**src/rtl/dec_tdm_scheduler.sv**
```systemverilog
// Round-robin TDM serializer for decimator channels.
// One sample buffered per channel, shifted out MSB-first with frame sync.
module dec_tdm_scheduler #(
  parameter int DATA_W = 22,
  parameter int N_CH   = 4,
  parameter int CH_W   = $clog2(N_CH)
) (
  input  logic                     clk,
  input  logic                     rst,
  input  logic [N_CH*DATA_W-1:0]   sample_i,
  input  logic [N_CH-1:0]          valid_i,
  input  logic [N_CH-1:0]          ch_en_i,
  input  logic                     ovr_clr_i,
  output logic                     data_o,
  output logic                     frame_sync_o,
  output logic [CH_W-1:0]          slot_o,
  output logic                     busy_o,
  output logic [N_CH-1:0]          overrun_o
);

  localparam int CNT_W = $clog2(DATA_W);
  localparam logic [CH_W:0] NCH = (CH_W+1)'(N_CH);

  typedef enum logic {IDLE, SHIFT} state_t;

  state_t state, state_nxt;

  logic [DATA_W-1:0] hold [N_CH];
  logic [N_CH-1:0]   pend, pend_nxt;
  logic [N_CH-1:0]   ovr, ovr_nxt, ovr_set;
  logic [N_CH-1:0]   cap, take;
  logic [CH_W-1:0]   rr_ptr, grant, slot;
  logic [CH_W:0]     idx;
  logic              grant_vld, fire, last_bit;
  logic [DATA_W-1:0] shifter;
  logic [CNT_W-1:0]  cnt;

  // Rotating priority search starting at rr_ptr
  always_comb begin
    grant     = '0;
    grant_vld = 1'b0;
    idx       = '0;
    for (int i = 0; i < N_CH; i++) begin
      idx = {1'b0, rr_ptr} + (CH_W+1)'(i);
      if (idx >= NCH) idx = idx - NCH;
      if (!grant_vld && pend[idx[CH_W-1:0]]) begin
        grant     = idx[CH_W-1:0];
        grant_vld = 1'b1;
      end
    end
  end

  assign fire     = (state == IDLE) && grant_vld;
  assign last_bit = (cnt == CNT_W'(DATA_W-1));

  always_ff @(posedge clk or posedge rst) begin
    if (rst) state <= IDLE;
    else     state <= state_nxt;
  end

  always_comb begin
    state_nxt = state;
    unique case (state)
      IDLE:  if (grant_vld) state_nxt = SHIFT;
      SHIFT: if (last_bit)  state_nxt = IDLE;
      default: state_nxt = IDLE;
    endcase
  end

  always_comb begin
    busy_o       = (state == SHIFT);
    data_o       = busy_o & shifter[DATA_W-1];
    frame_sync_o = busy_o && (cnt == '0);
    slot_o       = slot;
    overrun_o    = ovr;
  end

  // A grant and a capture in the same cycle is not an overrun:
  // the shifter takes the old word, the new one stays pending.
  always_comb begin
    for (int k = 0; k < N_CH; k++) begin
      cap[k]     = valid_i[k] && ch_en_i[k];
      take[k]    = fire && (grant == CH_W'(k));
      ovr_set[k] = cap[k] && pend[k] && !take[k];
      if (!ch_en_i[k])  pend_nxt[k] = 1'b0;
      else if (cap[k])  pend_nxt[k] = 1'b1;
      else if (take[k]) pend_nxt[k] = 1'b0;
      else              pend_nxt[k] = pend[k];
    end
    ovr_nxt = (ovr_clr_i ? '0 : ovr) | ovr_set;
  end

  always_ff @(posedge clk or posedge rst) begin
    if (rst) begin
      for (int k = 0; k < N_CH; k++) hold[k] <= '0;
      pend <= '0;
      ovr  <= '0;
    end else begin
      for (int k = 0; k < N_CH; k++)
        if (cap[k]) hold[k] <= sample_i[k*DATA_W +: DATA_W];
      pend <= pend_nxt;
      ovr  <= ovr_nxt;
    end
  end

  always_ff @(posedge clk or posedge rst) begin
    if (rst) begin
      shifter <= '0;
      cnt     <= '0;
      slot    <= '0;
      rr_ptr  <= '0;
    end else if (fire) begin
      shifter <= hold[grant];
      cnt     <= '0;
      slot    <= grant;
      rr_ptr  <= (grant == CH_W'(N_CH-1)) ? '0 : grant + 1'b1;
    end else if (state == SHIFT) begin
      shifter <= {shifter[DATA_W-2:0], 1'b0};
      cnt     <= cnt + 1'b1;
    end
  end

endmodule
```
**config.mk**
```make
export PLATFORM = ihp-sg13g2
export DESIGN_NAME = dec_tdm_scheduler
export DESIGN_NICKNAME = d
export VERILOG_FILES = /design/src/rtl/dec_tdm_scheduler.sv
export SDC_FILE = /design/constraint.sdc
export NUM_CORES = 1
export LEC_CHECK = 0
export ABC_AREA = 1
export CAP_MARGIN = 20
export CORE_ASPECT_RATIO = 1.2
export CORE_UTILIZATION = 45
export CTS_CLUSTER_SIZE = 8
export DETAILED_ROUTE_END_ITERATION = 8
export DONT_BUFFER_PORTS = 1
export PLACE_DENSITY = 0.61
export SLEW_MARGIN = 20
export SYNTH_ARGS = -nofsm -noshare
export SYNTH_HDL_FRONTEND = slang
export SYNTH_SLANG_ARGS = --single-unit
```
**constraint.sdc**
```tcl
create_clock -name clk -period 3 [get_ports clk]
set_clock_uncertainty 0.15 [all_clocks]
set_input_delay 0.6 -clock clk [delete_from_list [all_inputs] [get_ports clk]]
set_output_delay 0.6 -clock clk [all_outputs]
set_load 0.02 [all_outputs]
```
**ihp-sg13g2_excerpts/config.mk**
```make
# Excerpt of ihp-sg13g2/config.mk
# The design's config.mk overrides what is set with ?=.
export DONT_USE_CELLS += \
sg13g2_lgcp_1 \
sg13g2_sighold \
sg13g2_slgcp_1 \
sg13g2_dfrbp_2
export IO_PLACER_V ?= Metal2
export IO_PLACER_H ?= Metal3
export CORE_MARGIN ?= 17.5
export PLACE_DENSITY ?= 0.65
export MIN_ROUTING_LAYER    ?= Metal2
export MAX_ROUTING_LAYER    ?= Metal5
```
**ihp-sg13g2_excerpts/tech.lef**
```lef
# Excerpt of ihp-sg13g2/lef/sg13g2_tech.lef
LAYER Metal2
  TYPE ROUTING ;
  DIRECTION VERTICAL ;
  PITCH 0.48 ;
  WIDTH 0.20 ;
END Metal2
LAYER Metal3
  TYPE ROUTING ;
  DIRECTION HORIZONTAL ;
  PITCH 0.42 ;
  WIDTH 0.20 ;
END Metal3
LAYER Metal4
  TYPE ROUTING ;
  DIRECTION VERTICAL ;
  PITCH 0.48 ;
  WIDTH 0.20 ;
END Metal4
LAYER Metal5
  TYPE ROUTING ;
  DIRECTION HORIZONTAL ;
  PITCH 0.42 ;
  WIDTH 0.20 ;
END Metal5
# Excerpt of ihp-sg13g2/lef/sg13g2_stdcell.lef
SITE CoreSite
  CLASS CORE ;
  SIZE 0.48 BY 3.78 ;
END CoreSite
```
**ihp-sg13g2_excerpts/setRC.tcl**
```tcl
# Excerpt of ihp-sg13g2/setRC.tcl
# Resistance in kohm and capacitance in pF, per um of wire. Final timing uses extracted values instead.
set_layer_rc -layer Metal2 -resistance 2.53519E-03 -capacitance 1.69121E-04
set_layer_rc -layer Metal3 -resistance 1.54329E-03 -capacitance 1.82832E-04
set_layer_rc -layer Metal4 -resistance 6.31424E-04 -capacitance 1.66454E-04
set_layer_rc -layer Metal5 -resistance 6.84051E-04 -capacitance 8.57431E-05
set_wire_rc -signal -resistance 2.07259E-03 -capacitance 1.73072E-04
set_wire_rc -clock -resistance 2.48603E-03 -capacitance 1.44812E-04
```
**ihp-sg13g2_excerpts/cells.lib**
```liberty
/* An excerpt, not the whole library; the values are those that the flow read. It holds, for a
   selection of cell families, the type with the most total area after synthesis (run 1). Some cells
   of the worst setup path after layout (run 1) are included. Some of that path's arcs have their
   delay table, with only the index points near the path's slews and loads. Other cells, attributes
   and tables are omitted. */
/* ihp-sg13g2/lib/sg13g2_stdcell_typ_1p20V_25C.lib */
library (sg13g2_stdcell_typ_1p20V_25C) {
  delay_model : table_lookup;
  capacitive_load_unit (1,pf);
  leakage_power_unit : "1pW";
  time_unit : "1ns";
  voltage_unit : "1V";
  input_threshold_pct_fall : 50;
  input_threshold_pct_rise : 50;
  nom_temperature : 25;
  nom_voltage : 1.2;
  output_threshold_pct_fall : 50;
  output_threshold_pct_rise : 50;
  slew_lower_threshold_pct_fall : 20;
  slew_lower_threshold_pct_rise : 20;
  slew_upper_threshold_pct_fall : 80;
  slew_upper_threshold_pct_rise : 80;
  operating_conditions (sg13g2_stdcell_typ_1p20V_25C) {
    process : 1;
    temperature : 25;
    voltage : 1.2;
  }
  lu_table_template (TIMING_DELAY_7x7ds1) {
    variable_1 : input_net_transition;
    variable_2 : total_output_net_capacitance;
  }
  cell (sg13g2_a21oi_1) {
    area : 9.072;
    cell_leakage_power : 114.477;
    pin (Y) {
      direction : "output";
      function : "!((A1*A2)+B1)";
      timing () {
        related_pin : "A2";
        timing_sense : negative_unate;
        timing_type : combinational;
        cell_fall (TIMING_DELAY_7x7ds1) {
          index_1 ("0.0966, 0.174, 0.3294");
          index_2 ("0.001, 0.0234, 0.039");
          values ( \
            "0.0725252, 0.175583, 0.240124", \
            "0.0914559, 0.207923, 0.275062", \
            "0.117786, 0.261257, 0.336195" \
          );
        }
      }
    }
    pin (A1) {
      direction : "input";
      capacitance : 0.00301392;
      rise_capacitance : 0.00298592;
      fall_capacitance : 0.00304192;
    }
    pin (A2) {
      direction : "input";
      capacitance : 0.00304949;
      rise_capacitance : 0.00309582;
      fall_capacitance : 0.00300316;
    }
    pin (B1) {
      direction : "input";
      capacitance : 0.00287829;
      rise_capacitance : 0.0029488;
      fall_capacitance : 0.00280779;
    }
  }
  cell (sg13g2_buf_1) {
    area : 7.2576;
    pin (X) {
      direction : "output";
      function : "A";
      timing () {
        related_pin : "A";
        timing_sense : positive_unate;
        timing_type : combinational;
        cell_fall (TIMING_DELAY_7x7ds1) {
          index_1 ("0.0186, 0.0966, 0.174, 0.3294");
          index_2 ("0.001, 0.0234, 0.039, 0.0648");
          values ( \
            "0.0526983, 0.107891, 0.142774, 0.200168", \
            "0.0854813, 0.142136, 0.177085, 0.234525", \
            "0.105421, 0.163464, 0.198522, 0.256115", \
            "0.132725, 0.194589, 0.229552, 0.287209" \
          );
        }
      }
    }
    pin (A) {
      direction : "input";
      capacitance : 0.00226339;
      rise_capacitance : 0.00229273;
      fall_capacitance : 0.00223405;
    }
  }
  cell (sg13g2_dfrbpq_1) {
    area : 48.9888;
    cell_leakage_power : 510.516;
    pin (Q) {
      direction : "output";
      function : "IQ";
    }
    pin (CLK) {
      direction : "input";
      capacitance : 0.00276968;
      rise_capacitance : 0.00296935;
      fall_capacitance : 0.00253673;
    }
    pin (D) {
      direction : "input";
      capacitance : 0.00141962;
      rise_capacitance : 0.00140953;
      fall_capacitance : 0.00142972;
    }
    pin (RESET_B) {
      direction : "input";
      capacitance : 0.00508666;
      rise_capacitance : 0.00509659;
      fall_capacitance : 0.00507838;
    }
    ff (IQ,IQN) {
      clear : "RESET_B'";
      clocked_on : "CLK";
      next_state : "D";
    }
  }
  cell (sg13g2_inv_4) {
    area : 10.8864;
    pin (Y) {
      direction : "output";
      function : "!(A)";
      timing () {
        related_pin : "A";
        timing_sense : negative_unate;
        timing_type : combinational;
        cell_fall (TIMING_DELAY_7x7ds1) {
          index_1 ("0.0966, 0.174");
          index_2 ("0.001, 0.0936");
          values ( \
            "0.0319803, 0.117677", \
            "0.0399339, 0.151627" \
          );
        }
      }
    }
    pin (A) {
      direction : "input";
      capacitance : 0.0112211;
      rise_capacitance : 0.0114223;
      fall_capacitance : 0.0110198;
    }
  }
  cell (sg13g2_mux2_1) {
    area : 18.144;
    cell_leakage_power : 246.339;
    pin (X) {
      direction : "output";
      function : "(!S*A0)+(S*A1)";
    }
    pin (A0) {
      direction : "input";
      capacitance : 0.00278055;
      rise_capacitance : 0.00282301;
      fall_capacitance : 0.00273808;
    }
    pin (A1) {
      direction : "input";
      capacitance : 0.00288461;
      rise_capacitance : 0.0029269;
      fall_capacitance : 0.00284232;
    }
    pin (S) {
      direction : "input";
      capacitance : 0.00505031;
      rise_capacitance : 0.00509659;
      fall_capacitance : 0.00500403;
    }
  }
  cell (sg13g2_nand2_1) {
    area : 7.2576;
    cell_leakage_power : 81.2456;
    pin (Y) {
      direction : "output";
      function : "!(A*B)";
    }
    pin (A) {
      direction : "input";
      capacitance : 0.00288593;
      rise_capacitance : 0.00292764;
      fall_capacitance : 0.00284422;
    }
    pin (B) {
      direction : "input";
      capacitance : 0.00297812;
      rise_capacitance : 0.00309603;
      fall_capacitance : 0.0028602;
    }
  }
  cell (sg13g2_nand2_2) {
    area : 10.8864;
    pin (Y) {
      direction : "output";
      function : "!(A*B)";
      timing () {
        related_pin : "A";
        timing_sense : negative_unate;
        timing_type : combinational;
        cell_fall (TIMING_DELAY_7x7ds1) {
          index_1 ("0.0186, 0.0966");
          index_2 ("0.001, 0.0468");
          values ( \
            "0.027759, 0.128487", \
            "0.0486642, 0.169885" \
          );
        }
      }
    }
    pin (A) {
      direction : "input";
      capacitance : 0.00559162;
      rise_capacitance : 0.00568422;
      fall_capacitance : 0.00549903;
    }
    pin (B) {
      direction : "input";
      capacitance : 0.00571313;
      rise_capacitance : 0.00595231;
      fall_capacitance : 0.00547395;
    }
  }
  cell (sg13g2_nor2_2) {
    area : 10.8864;
    pin (Y) {
      direction : "output";
      function : "!(A+B)";
      timing () {
        related_pin : "B";
        timing_sense : negative_unate;
        timing_type : combinational;
        cell_rise (TIMING_DELAY_7x7ds1) {
          index_1 ("0.0186, 0.0966, 0.174, 0.3294");
          index_2 ("0.0234, 0.039, 0.0648, 0.108");
          values ( \
            "0.0993172, 0.144975, 0.219761, 0.344584", \
            "0.133242, 0.179925, 0.255235, 0.380412", \
            "0.161613, 0.212425, 0.289809, 0.415365", \
            "0.204997, 0.266687, 0.354271, 0.486423" \
          );
        }
      }
    }
    pin (A) {
      direction : "input";
      capacitance : 0.00580332;
      rise_capacitance : 0.0057576;
      fall_capacitance : 0.00584904;
    }
    pin (B) {
      direction : "input";
      capacitance : 0.00560432;
      rise_capacitance : 0.00575112;
      fall_capacitance : 0.00545751;
    }
  }
}
```
# The excerpt's cells in the synthesized netlist (run 1)

Cells by type:

| cell                          | number | area of all instances (µm²) |
|---|---|---|
| dfrbpq_1                      | 128    | 6,270.6 |
| mux2_1                        | 65     | 1,179.4 |
| nand2_1                       | 123    | 892.7 |
| a21oi_1                       | 71     | 644.1 |
| nand2_2                       | 15     | 163.3 |
| buf_1                         | 18     | 130.6 |
| nor2_2                        | 4      | 43.5 |
| inv_4                         | 2      | 21.8 |
| types not in the excerpt (20) | 201    | 1,726.7 |
| all cells                     | 627    | 11,072.7 |

# Cell delays on the worst setup path of the routed design (run 1)

Extracted parasitics: loads include the wires, and delays are computed at the effective capacitance, not at the whole load.

Path type: flip-flop to flip-flop
Launch clock arrival: 0.3583 ns

Arc by arc:

| cell     | pins   | transitions | wire delay to the input (ns) | input slew (ns) | fanout | output load (pF) | arc delay (ns) |
|---|---|---|---|---|---|---|---|
| dfrbpq_1 | CLK->Q | rise->rise  | 0.0000                       | 0.0230          | 4      | 0.0249           | 0.2277 |
| inv_4    | A->Y   | rise->fall  | 0.0001                       | 0.1067          | 4      | 0.0156           | 0.0470 |
| buf_1    | A->X   | fall->fall  | 0.0002                       | 0.0314          | 7      | 0.0296           | 0.1270 |
| nand2_1  | A->Y   | fall->rise  | 0.0002                       | 0.0973          | 2      | 0.0147           | 0.0962 |
| nand2_2  | A->Y   | rise->fall  | 0.0002                       | 0.0806          | 3      | 0.0168           | 0.0846 |
| inv_1    | A->Y   | fall->rise  | 0.0002                       | 0.0688          | 1      | 0.0039           | 0.0432 |
| nand2_1  | A->Y   | rise->fall  | 0.0000                       | 0.0333          | 3      | 0.0104           | 0.0751 |
| nor2_1   | B->Y   | fall->rise  | 0.0001                       | 0.0713          | 1      | 0.0066           | 0.0861 |
| nand2_2  | A->Y   | rise->fall  | 0.0000                       | 0.0783          | 2      | 0.0084           | 0.0624 |
| nand3_1  | A->Y   | fall->rise  | 0.0001                       | 0.0460          | 1      | 0.0080           | 0.0561 |
| nand2_2  | A->Y   | rise->fall  | 0.0001                       | 0.0548          | 5      | 0.0374           | 0.1244 |
| buf_1    | A->X   | fall->fall  | 0.0002                       | 0.1240          | 6      | 0.0327           | 0.1702 |
| nor2_2   | B->Y   | fall->rise  | 0.0007                       | 0.1075          | 7      | 0.0498           | 0.2154 |
| buf_1    | A->X   | rise->rise  | 0.0014                       | 0.2362          | 8      | 0.0424           | 0.2359 |
| a21oi_1  | A2->Y  | rise->fall  | 0.0008                       | 0.1783          | 1      | 0.0068           | 0.1224 |
| nand2_1  | B->Y   | fall->rise  | 0.0001                       | 0.0743          | 1      | 0.0041           | 0.0554 |
| nand2_1  | A->Y   | rise->fall  | 0.0000                       | 0.0403          | 1      | 0.0098           | 0.0752 |
| nand2_1  | A->Y   | fall->rise  | 0.0002                       | 0.0799          | 1      | 0.0021           | 0.0432 |

Arrival time: 2.3107 ns
Required time: 3.0919 ns
Path slack: 0.7812 ns

==> results by group, run 1 <==
Timing
  • Final setup violation count: 0
  • Max-fanout violation count: 1
  • Slew @ Worst Pin: 0.482 ns
  • Rel. slew slack: 0.808
  • RSZ-0062 raised after global routing: no
  • Fin crit share: 0.740
  • TNS Setup: 0 ns
  • Highest Clock Rate: 0.451 GHz
  • Fin. max-slew vios: 0
  • Post-layout min period: 2.22 ns
  • Final Hold Viols: 0

Place
  • PortBufs: 0
  • GPL Wtd Cong: 0.512
  • Placed instance count: 655
  • Placed Instance Area: 11100 sq um
  • DP HPWL: 17500 um

Clock network
  • Clock latency at the later pin of the worst-skew pair: 0.37 ns
  • Root Driver: buf_8
  • Num CTS Buffers: 49
  • H-tree Lvls: 5
  • CTS tree: built
  • Worst-path clk slew: 0.02 ns
  • Post-cts hold buffer count: 0
  • TritonCTS Sinks: 128
  • Clock Path Buffers: 3
  • Post-cts resize count: 0
  • Post-CTS Setup Bufs: 0

Critical path
  • Crit path depth: 17
  • RR Endpoint: shifter[3]
  • Crit path from: rr_ptr[0]
  • Reg2Reg Setup Slack: around 0.78 ns
  • CP Class: flop to flop
  • Worst setup EP type: flop
  • CP max stage cell: buf_1
  • Most frequent CP cell: nand2_1
  • Worst reg2reg path depth: 17
  • CP arrival: 2.31 ns
  • Setup crit start kind: flop
  • R2R Path Start: rr_ptr[0]
  • Req. time, crit path: just over 3 ns
  • Critical path's top delay family: simple AND/OR/NAND/NOR gates
  • Buffers & Inverters on Critical Path: 5
  • CP Max Fanout: 8
  • Ordered cell list for the critical path: inv_4 -> buf_1 -> nand2_1 -> nand2_2 -> inv_1 -> nand2_1 -> nor2_1 -> nand2_2 -> nand3_1 -> nand2_2 -> buf_1 -> nor2_2 -> buf_1 -> a21oi_1 -> nand2_1 -> nand2_1 -> nand2_1
  • CP endpoint: shifter[3]
  • Worst path max stage delay: 0.24 ns

Power
  • Power per cell area: 528 nW/um^2
  • P_leak: 0.815 uW
  • Peak supply drop: 5380 uV

Finish
  • Ant diodes: 0
  • Finished Cell Area: between 10000 and 15000 sq um
  • # nets final: 805
  • Non-filler cells, final: about 700
  • Reg area: 6270 sq um
  • Synth-to-layout area growth: 14.3%
  • Share of cells above drive strength 1: 0.108
  • Multi-input gate area: 4160 sq um
  • Fill count: 1342

Hold path
  • Hold Path Class: flop to flop

Global routing
  • Total gr overflow: 0
  • Vias in the first global route: about 4800
  • Initial antenna violation count: 0
  • GRT Util Overall: 0.0851
  • First-pass GRT wire length: 34900 um
  • Largest net degree at the start of global routing: 17

Routing
  • Final wirelength: 22500 um
  • DRT iter0 DRCs: roughly 230
  • Via Count: 4532
  • Wl on Metal2: 12300 um
  • WL per Instance: 31.9 um
  • Routed Antenna Nets: 0
  • Routed wl Metal3: about 9700 um
  • Post-route DRC: 0
  • DR top layer: Metal4
  • Wire length on Metal4: 528 um
  • Initial DRT Pass Iterations: 4
  • Via density: 6.44

Status
  • Status: complete, but fails checks
  • Failing checks: max-fanout violations

Synthesis
  • Yosys warns: 1
  • Count of cell types in the netlist: 28
  • Cells after Synth: 627
  • #FFs+latches synth: 128
  • Net Count, Synth: 726
  • Yosys top cell area share: 0.566
  • Sequential share of the synthesized area: 0.566
  • Largest cells by area after synthesis: dfrbpq_1, mux2_1, nand2_1
  • Mapped cell area: 11100 sq um
  • Mapped Avg Cell Area: 17.7 sq um
  • Largest area contributor in the netlist: dfrbpq_1

Die
  • Die width: 178 um
  • Die H: approximately 210 um
  • Core area: between 20000 and 25000 sq um
  • IO Count: roughly 110
  • Die area: 36900 sq um
  • Rows: 45
  • Starting Density: 0.457
  • Tap Cells: 0

Flow run
  • # Max-Cap Violations: 0
metal layers:
metal | global-route usage | vias to the layer above
Metal1 | - | 2329
Metal2 | 0.220 | 2106
Metal3 | 0.129 | 97
Metal4 | 0.000487 | 0
Metal5 | 0 | -
cells by family after synthesis:
family / synth area share
simple gates: 0.184
flops: 0.566
compound gates: 0.0824
buf+inv: 0.0583
mux: 0.107
xor+xnor: 0.00262
final cells by class:
cell class	instances	share of cell area
repair buffers	60	0.0348
flip-flops and latches	128	0.496
multi-input cells	418	0.329
inverters	49	0.0221
clock buffers	49	0.119
power breakdown:
part | switching, uW | internal, uW
registers | 138 | 2710
clock network | 636 | 1580
logic | 1060 | 562
worst min-delay path, stage by stage (launching register included):
cell and delay, ns:
dfrbpq_1 0.16, inv_1 0.04, a21oi_1 0.05
worst min-delay path by stage:
stage               startpoint  endpoint  slack (ns)  cells after the start
global placement       hold[1]   hold[1]        0.13                      2
finish                 hold[5]   hold[5]        0.14                      2
detailed placement     hold[5]   hold[5]        0.14                      2
global route           hold[5]   hold[5]        0.15                      2
CTS                   hold[11]  hold[11]        0.14                      2
floorplan             hold[11]  hold[11]        0.12                      2
cells in the mapped netlist:
library cell,n
xor2_1,1
buf_2,6
nand3b_1,1
nor2_2,4
mux2_1,65
nand2_1,123
xnor2_1,1
buf_1,18
buf_16,1
and2_1,1
nor2b_2,2
inv_1,47
nand4_1,2
buf_4,3
nand2_2,15
a21oi_1,71
dfrbpq_1,128
nor3_1,9
nand2b_1,6
nor2b_1,17
a22oi_1,16
nand3_1,20
buf_8,4
a21o_1,1
inv_4,2
o21ai_1,9
nor4_1,1
nor2_1,53
placed cells by master (no fill, tap or decap), types with 3 or more instances in the layout:
cell type / synthesis / routed
nor2b_1: 17 / 17
o21ai_1: 9 / 9
buf_16: 1 / 16
nand3_1: 20 / 20
nand2_1: 123 / 123
dfrbpq_1: 128 / 128
buf_2: 6 / 3
mux2_1: 65 / 65
nand2_2: 15 / 15
inv_1: 47 / 46
a21oi_1: 71 / 71
nor3_1: 9 / 9
buf_8: 4 / 33
nor2_1: 53 / 53
a22oi_1: 16 / 16
buf_1: 18 / 57
nand2b_1: 6 / 6
nor2_2: 4 / 4
state kept, by name (all words and copies together) (netlist names):
name	cells
slot_o	2
cnt	5
shifter	22
rr_ptr	2
hold	88
pend	4
overrun_o	4
busy_o	1
stage by stage:
| stage | hold WS [ns] | utilization | setup WS (ns) | power (uW) |
|---|---|---|---|---|
| detailed placement | 0.136 | 0.460 | 0.789 | 4480 |
| CTS | 0.142 | 0.522 | 0.759 | 6710 |
| floorplan | 0.119 | - | 0.921 | 4190 |
| finish | 0.139 | 0.522 | 0.781 | 6690 |
| global placement | 0.131 | 0.460 | 0.851 | 4430 |
| global route | 0.150 | 0.522 | 0.603 | 7040 |
(Power assumes the default switching activity.)
==> inputs of run 2 (changes only) <==
- PLACE_DENSITY: 0.61 -> 0.58
- clock period: 3 -> 2.05 ns (I/O delays scaled with it)
==> results by group, run 2 (synthesized netlist as in run 1, its figures left out) <==
Status
  • Status: complete, but fails checks
  • Failing checks: max-fanout violations

Global routing
  • Metal4 global-route usage: 0.000730 (+0.000243)
  • Most Crowded Layer GR: Metal2
  • Initial antenna violation count: 0 (unchanged)
  • First-pass GRT wire length: 34300 um (-1.7%)
  • Metal2 usage: 0.217 (-0.00304)
  • Total gr overflow: 0 (unchanged)
  • Largest net degree at the start of global routing: 17 (unchanged)
  • Vias in the first global route: 4746 (-0.63%)
  • GRT Util Overall: 0.0845 (-0.000645)
  • Metal3 GRT Util: 0.129 (about the same)

Finish
  • Fill count: 1266 (-5.7%)
  • Largest register FFs: 88 (unchanged)
  • Non-filler cells, final: 770 (+9.4%)
  • Share of cells above drive strength 1: 0.110 (+0.00244)
  • Top reg by flops: hold
  • Ant diodes: 0 (unchanged)
  • Synth-to-layout area growth: 23.6%
  • # nets final: 871 (+8.2%)
  • Leading cell type in the layout, fill and taps excluded: dfrbpq_1
  • Largest regs: hold (88), shifter (22), cnt (5)
  • Most frequent cells in the layout: dfrbpq_1, nand2_1, a21oi_1

Timing
  • RSZ-0062 raised after global routing: no
  • Rel. slew slack: 0.854 (+0.0457)
  • Final setup violation count: 0 (unchanged)
  • TNS Setup: 0 ns (unchanged)
  • Post-layout min period: 1.88 ns (-0.341 ns)
  • Max-fanout violation count: 1 (unchanged)
  • Highest Clock Rate: 0.532 GHz (+18%)
  • Fin. max-slew vios: 0 (unchanged)
  • Slew @ Worst Pin: 0.367 ns (-0.115 ns)
  • Final Hold Viols: 0 (unchanged)
  • Fin crit share: 0.916 (+0.176)

Place
  • GPL Wtd Cong: 0.520 (+1.6%)
  • PortBufs: 0 (unchanged)
  • Placed instance count: 663 (+1.2%)
  • DP HPWL: 17500 um (+0.34%)

Critical path
  • CP Class: flop to flop
  • RR Endpoint: shifter[19]
  • CP arrival: 1.98 ns (-0.33 ns)
  • Req. time, crit path: 2.15 ns (-0.94 ns)
  • Setup crit start kind: flop
  • CP Max Fanout: 8 (unchanged)
  • Reg2Reg Setup Slack: 0.17 ns (-0.61 ns)
  • Worst reg2reg path depth: 16 (-1)
  • R2R Path Start: rr_ptr[0]
  • Worst setup EP type: flop

Routing
  • Post-route DRC: 0 (unchanged)
  • Via Count: 4679 (+3.2%)
  • WL per Instance: 29.8 um (-6.9%)
  • Routed Antenna Nets: 0 (unchanged)
  • Via density: 6.08 (-5.6%)
  • Initial DRT Pass Iterations: 4 (unchanged)
  • Final wirelength: 22900 um (+1.9%)
  • DRT iter0 DRCs: 227 (-2.2%)

Clock network
  • Worst-path clk slew: 0.02 ns (about the same)
  • Clock latency at the later pin of the worst-skew pair: 0.37 ns (about the same)
  • Num CTS Buffers: 49 (unchanged)
  • Clock Path Buffers: 3 (unchanged)
  • Root Driver: buf_8
  • H-tree Lvls: 5 (unchanged)
  • CTS tree: built
  • TritonCTS Sinks: 128 (unchanged)

Die
  • Tap Cells: 0 (unchanged)
  • IO Count: 108 (unchanged)
  • Die width: 178 um (unchanged)
  • Rows: 45 (unchanged)
  • Die H: 207 um (unchanged)
  • Starting Density: 0.457 (unchanged)
  • Core area: 24200 sq um (unchanged)
  • Die area: 36900 sq um (unchanged)

Hold path
  • Hold Path Class: input port to flop
  • WHS Path Cells: 2 (unchanged)
  • Hold Crit Start: sample_i[64]
  • Hold Path End: hold[42]

Power
  • P_leak: 0.771 uW (-5.4%)
  • Power per cell area: 718 nW/um^2 (+36%)
  • Peak supply drop: 12200 uV (+130%)

Flow run
  • # Max-Cap Violations: 0 (unchanged)
run 2: changes by cell type in the layout (fill, tap and decap cells not counted), sizes merged:
cell,change
buf,+8
dlygate4sd3,+58
run 2: area by class of cell:
cell class	instances	area, sq um	share of cell area
multi-input combinational	418	4160	0.304
inverter	49	279	0.0204
timing repair buffer	126	1480	0.108
clock buffer	49	1500	0.110
sequential	128	6270	0.458
run 2: worst max path at each step:
stage,startpoint,endpoint,slack (ns),cells past startpoint
floorplan,rst,busy_o,0.16,1
global placement,rr_ptr[0],shifter[14],0.17,14
detailed placement,rr_ptr[0],shifter[6],0.15,12
CTS,rr_ptr[0],shifter[14],0.12,14
global route,rr_ptr[0],shifter[14],0.0004,16
finish,rr_ptr[0],shifter[19],0.17,16
run 2: routing by layer:
metal   vias up  wire [um]  share of wire
Metal1     2454          -              -
Metal2     2150      12800           0.56
Metal3       75       9740           0.42
Metal4        0        391          0.017
Metal5        -          0              0
run 2: timing repair:
action,in CTS,in global routing
endpoints found under the setup margin,0,7
setup buffers,0,0
hold buffers,24,34
endpoints found under the hold margin,24,34
resized for setup,0,1
run 2: per-stage QoR:
step / power (uW) / hold WS (ns) / instance area (sq um) / worst slack [ns] / util
global route: 10300 / 0.000449 / 13700 / 0.000399 / 0.565
CTS: 9830 / 0.00117 / 13100 / 0.124 / 0.542
floorplan: 6130 / 0.119 / 11100 / 0.161 / -
global placement: 6500 / 0.131 / 11200 / 0.168 / 0.463
detailed placement: 6550 / 0.133 / 11200 / 0.151 / 0.463
finish: 9830 / 0.0217 / 13700 / 0.172 / 0.565
run 2: power by group:
part           internal [uW]  switching, uW  total (uW)
combinational            928           1500        2430
sequential              3970            204        4170
clock                   2310            915        3220
run 2: critical path, cell delays in order, from the launching register on:
cell      delay, ns
dfrbpq_1       0.25
inv_4          0.06
buf_1          0.11
nand2b_1       0.05
nand2_1        0.08
nor2_1         0.09
nor2_2         0.07
nand3_1        0.05
nand3_1        0.16
buf_1          0.15
buf_1          0.15
nand3_1        0.08
nand2_1        0.06
nor2b_1        0.09
nand2_1        0.08
nand2_1        0.04
nand2_1        0.04
==> inputs of run 3 (changes only) <==
--- a/config.mk
+++ b/config.mk
@@ -11,2 +11,3 @@
 export CORE_UTILIZATION = 45
+export CTS_BUF_LIST = sg13g2_buf_8
 export CTS_CLUSTER_SIZE = 8
--- a/constraint.sdc
+++ b/constraint.sdc
@@ -4,2 +4,2 @@
 set_output_delay 0.41 -clock clk [all_outputs]
-set_load 0.02 [all_outputs]
+set_load 0.1 [all_outputs]
==> results by group, run 3 (synthesized netlist as in run 1, its figures left out) <==
Timing
  • Max-fanout violation count: 1 (unchanged)
  • Worst Setup Slack, final: 0.166 ns (-0.00620 ns)
  • Final Hold Viols: 0 (unchanged)
  • Fin crit share: 0.919 (+0.00303)
  • Fin. max-slew vios: 0 (unchanged)
  • TNS Setup: 0 ns (unchanged)
  • Rel. slew slack: 0.816 (-0.0381)
  • Post-layout min period: 1.88 ns (+0.00620 ns)
  • Final setup violation count: 0 (unchanged)
  • Highest Clock Rate: 0.531 GHz (-0.33%)
  • Slew @ Worst Pin: 0.463 ns (+0.0956 ns)

Die
  • Die H: 207 um (unchanged)
  • Tap Cells: 0 (unchanged)
  • Die width: 178 um (unchanged)
  • Die area: 36900 sq um (unchanged)
  • IO Count: 108 (unchanged)
  • Rows: 45 (unchanged)
  • Core area: 24200 sq um (unchanged)
  • Starting Density: 0.457 (unchanged)

Power
  • Clock share of power: 0.274 (-0.054)
  • Peak supply drop: 37100 uV (+200%)
  • Sw Ratio: 0.288 (+0.0211)
  • Comb power frac: 0.271 (+0.024)
  • Psw: 2690 uW (+2.7%)
  • P_leak: 0.813 uW (+5.5%)
  • Sequential power share: 0.455 (+0.030)
  • Power per cell area: 746 nW/um^2 (+3.9%)
  • Internal Pwr Total: 6660 uW (-7.6%)

Critical path
  • Req. time, crit path: 2.08 ns (-0.07 ns)
  • CP Max Fanout: 8 (unchanged)
  • Reg2Reg Setup Slack: 0.17 ns (about the same)
  • Setup crit start kind: flop
  • CP Class: flop to flop
  • Worst setup EP type: flop
  • CP arrival: 1.92 ns (-0.06 ns)

Global routing
  • Total gr overflow: 0 (unchanged)
  • Vias in the first global route: 4748 (+0.042%)
  • First-pass GRT wire length: 34300 um (about the same)
  • Initial antenna violation count: 0 (unchanged)
  • Largest net degree at the start of global routing: 17 (unchanged)
  • GRT Util Overall: 0.0844 (about the same)

Finish
  • Multi-input gate area: 4170 sq um (+0.26%)
  • Most frequent cells in the layout: dfrbpq_1, nand2_1, a21oi_1
  • Non-filler cells, final: 721 (-6.4%)
  • Top reg by flops: hold
  • Largest register FFs: 88 (unchanged)
  • Synth-to-layout area growth: 13.2%
  • Ant diodes: 0 (unchanged)
  • Largest regs: hold (88), shifter (22), cnt (5)
  • Share of cells above drive strength 1: 0.126 (+0.0158)
  • # nets final: 822 (-5.6%)
  • Leading cell type in the layout, fill and taps excluded: dfrbpq_1
  • Reg area: 6270 sq um (unchanged)
  • Finished Cell Area: 12500 sq um (-8.4%)
  • Fill count: 1362 (+7.6%)

Place
  • Setup WS pre-CTS: 0.122 ns (-0.0290 ns)
  • DP HPWL: 17600 um (+0.40%)
  • Placed instance count: 670 (+1.1%)
  • GPL Wtd Cong: 0.526 (+1.2%)
  • Placed Instance Area: 11400 sq um (+1.0%)
  • PortBufs: 0 (unchanged)

Clock network
  • Root Driver: buf_8
  • H-tree Lvls: 5 (unchanged)
  • Clock latency at the later pin of the worst-skew pair: 0.30 ns (-0.07 ns)
  • Worst-path clk slew: 0.02 ns (about the same)
  • Clock Path Buffers: 3 (unchanged)
  • TritonCTS Sinks: 128 (unchanged)
  • Post-cts hold buffer count: 0 (-100%)
  • Num CTS Buffers: 49 (unchanged)
  • CTS tree: built

Hold path
  • Hold Path Class: input port to flop

Status
  • Status: complete, but fails checks
  • Failing checks: max-fanout violations

Routing
  • Via density: 6.20 (+2.0%)
  • Final wirelength: 22400 um (-2.0%)
  • Initial DRT Pass Iterations: 6 (+2)
  • WL per Instance: 31.1 um (+4.6%)
  • Routed Antenna Nets: 0 (unchanged)
  • Post-route DRC: 0 (unchanged)
  • DRT iter0 DRCs: 223 (-1.8%)
  • Via Count: 4471 (-4.4%)

Flow run
  • # Max-Cap Violations: 0 (unchanged)
## run 3: routing by layer
layer / part of all wire / up-vias / routed length (um) / GRT usage
Metal1: - / 2359 / - / -
Metal2: 0.56 / 2060 / 12500 / 0.216
Metal3: 0.43 / 50 / 9660 / 0.129
Metal4: 0.011 / 2 / 252 / 0.00170
Metal5: 0.000089 / - / 2 / 0
## run 3: path summary, 6_finish.rpt
check                          endpoint  cells past startpoint  startpoint
setup / recovery            shifter[19]                     16   rr_ptr[0]
hold / removal             overrun_o[3]                      2  valid_i[3]
setup reg to reg            shifter[19]                     16   rr_ptr[0]
hold reg to reg                hold[73]                      2    hold[73]
max in group asynchronous  overrun_o[1]                      3         rst
min in group asynchronous      hold[11]                      1         rst
## run 3: power by group through the flow
stage	combinational, uW	sequential [uW]	clock, uW
2_1_floorplan	2040	4220	0
3_3_place_gp	2430	4270	0
3_5_place_dp	2470	4280	0
4_1_cts	2490	4260	2580
5_1_grt	2860	4290	2700
6_report	2540	4260	2560
## run 3: repair_timing
item | CTS | global route
gates resized for setup | 0 | 4
setup buffers | 0 | 2
setup endpoints to repair | 0 | 24
## run 3: final cells by class
cell class | instances | share of cell area
multi-input combinational | 418 | 0.332
timing repair buffer | 77 | 0.0530
inverter | 49 | 0.0223
sequential | 128 | 0.500
clock buffer | 49 | 0.0922
## run 3: critical path, stage by stage, from the launching register on
cell and delay [ns]:
dfrbpq_1 0.24, inv_4 0.07, buf_1 0.10, nand2b_1 0.06, nand2_1 0.09, nor2_1 0.10
nor2_2 0.07, nand3_1 0.05, nand3_1 0.12, buf_4 0.12, buf_1 0.15, nor2_2 0.17
nand2_1 0.07, nor2b_1 0.08, nand2_1 0.05, nand2_1 0.05, nand2_1 0.03
## run 3: through the flow
stage / hold slack, ns / power, uW / util
detailed placement: 0.134 / 6750 / 0.468
floorplan: 0.119 / 6260 / -
finish: 0.0763 / 9350 / 0.517
global placement: 0.129 / 6700 / 0.468
global route: 0.0511 / 9850 / 0.517
CTS: 0.0595 / 9320 / 0.516
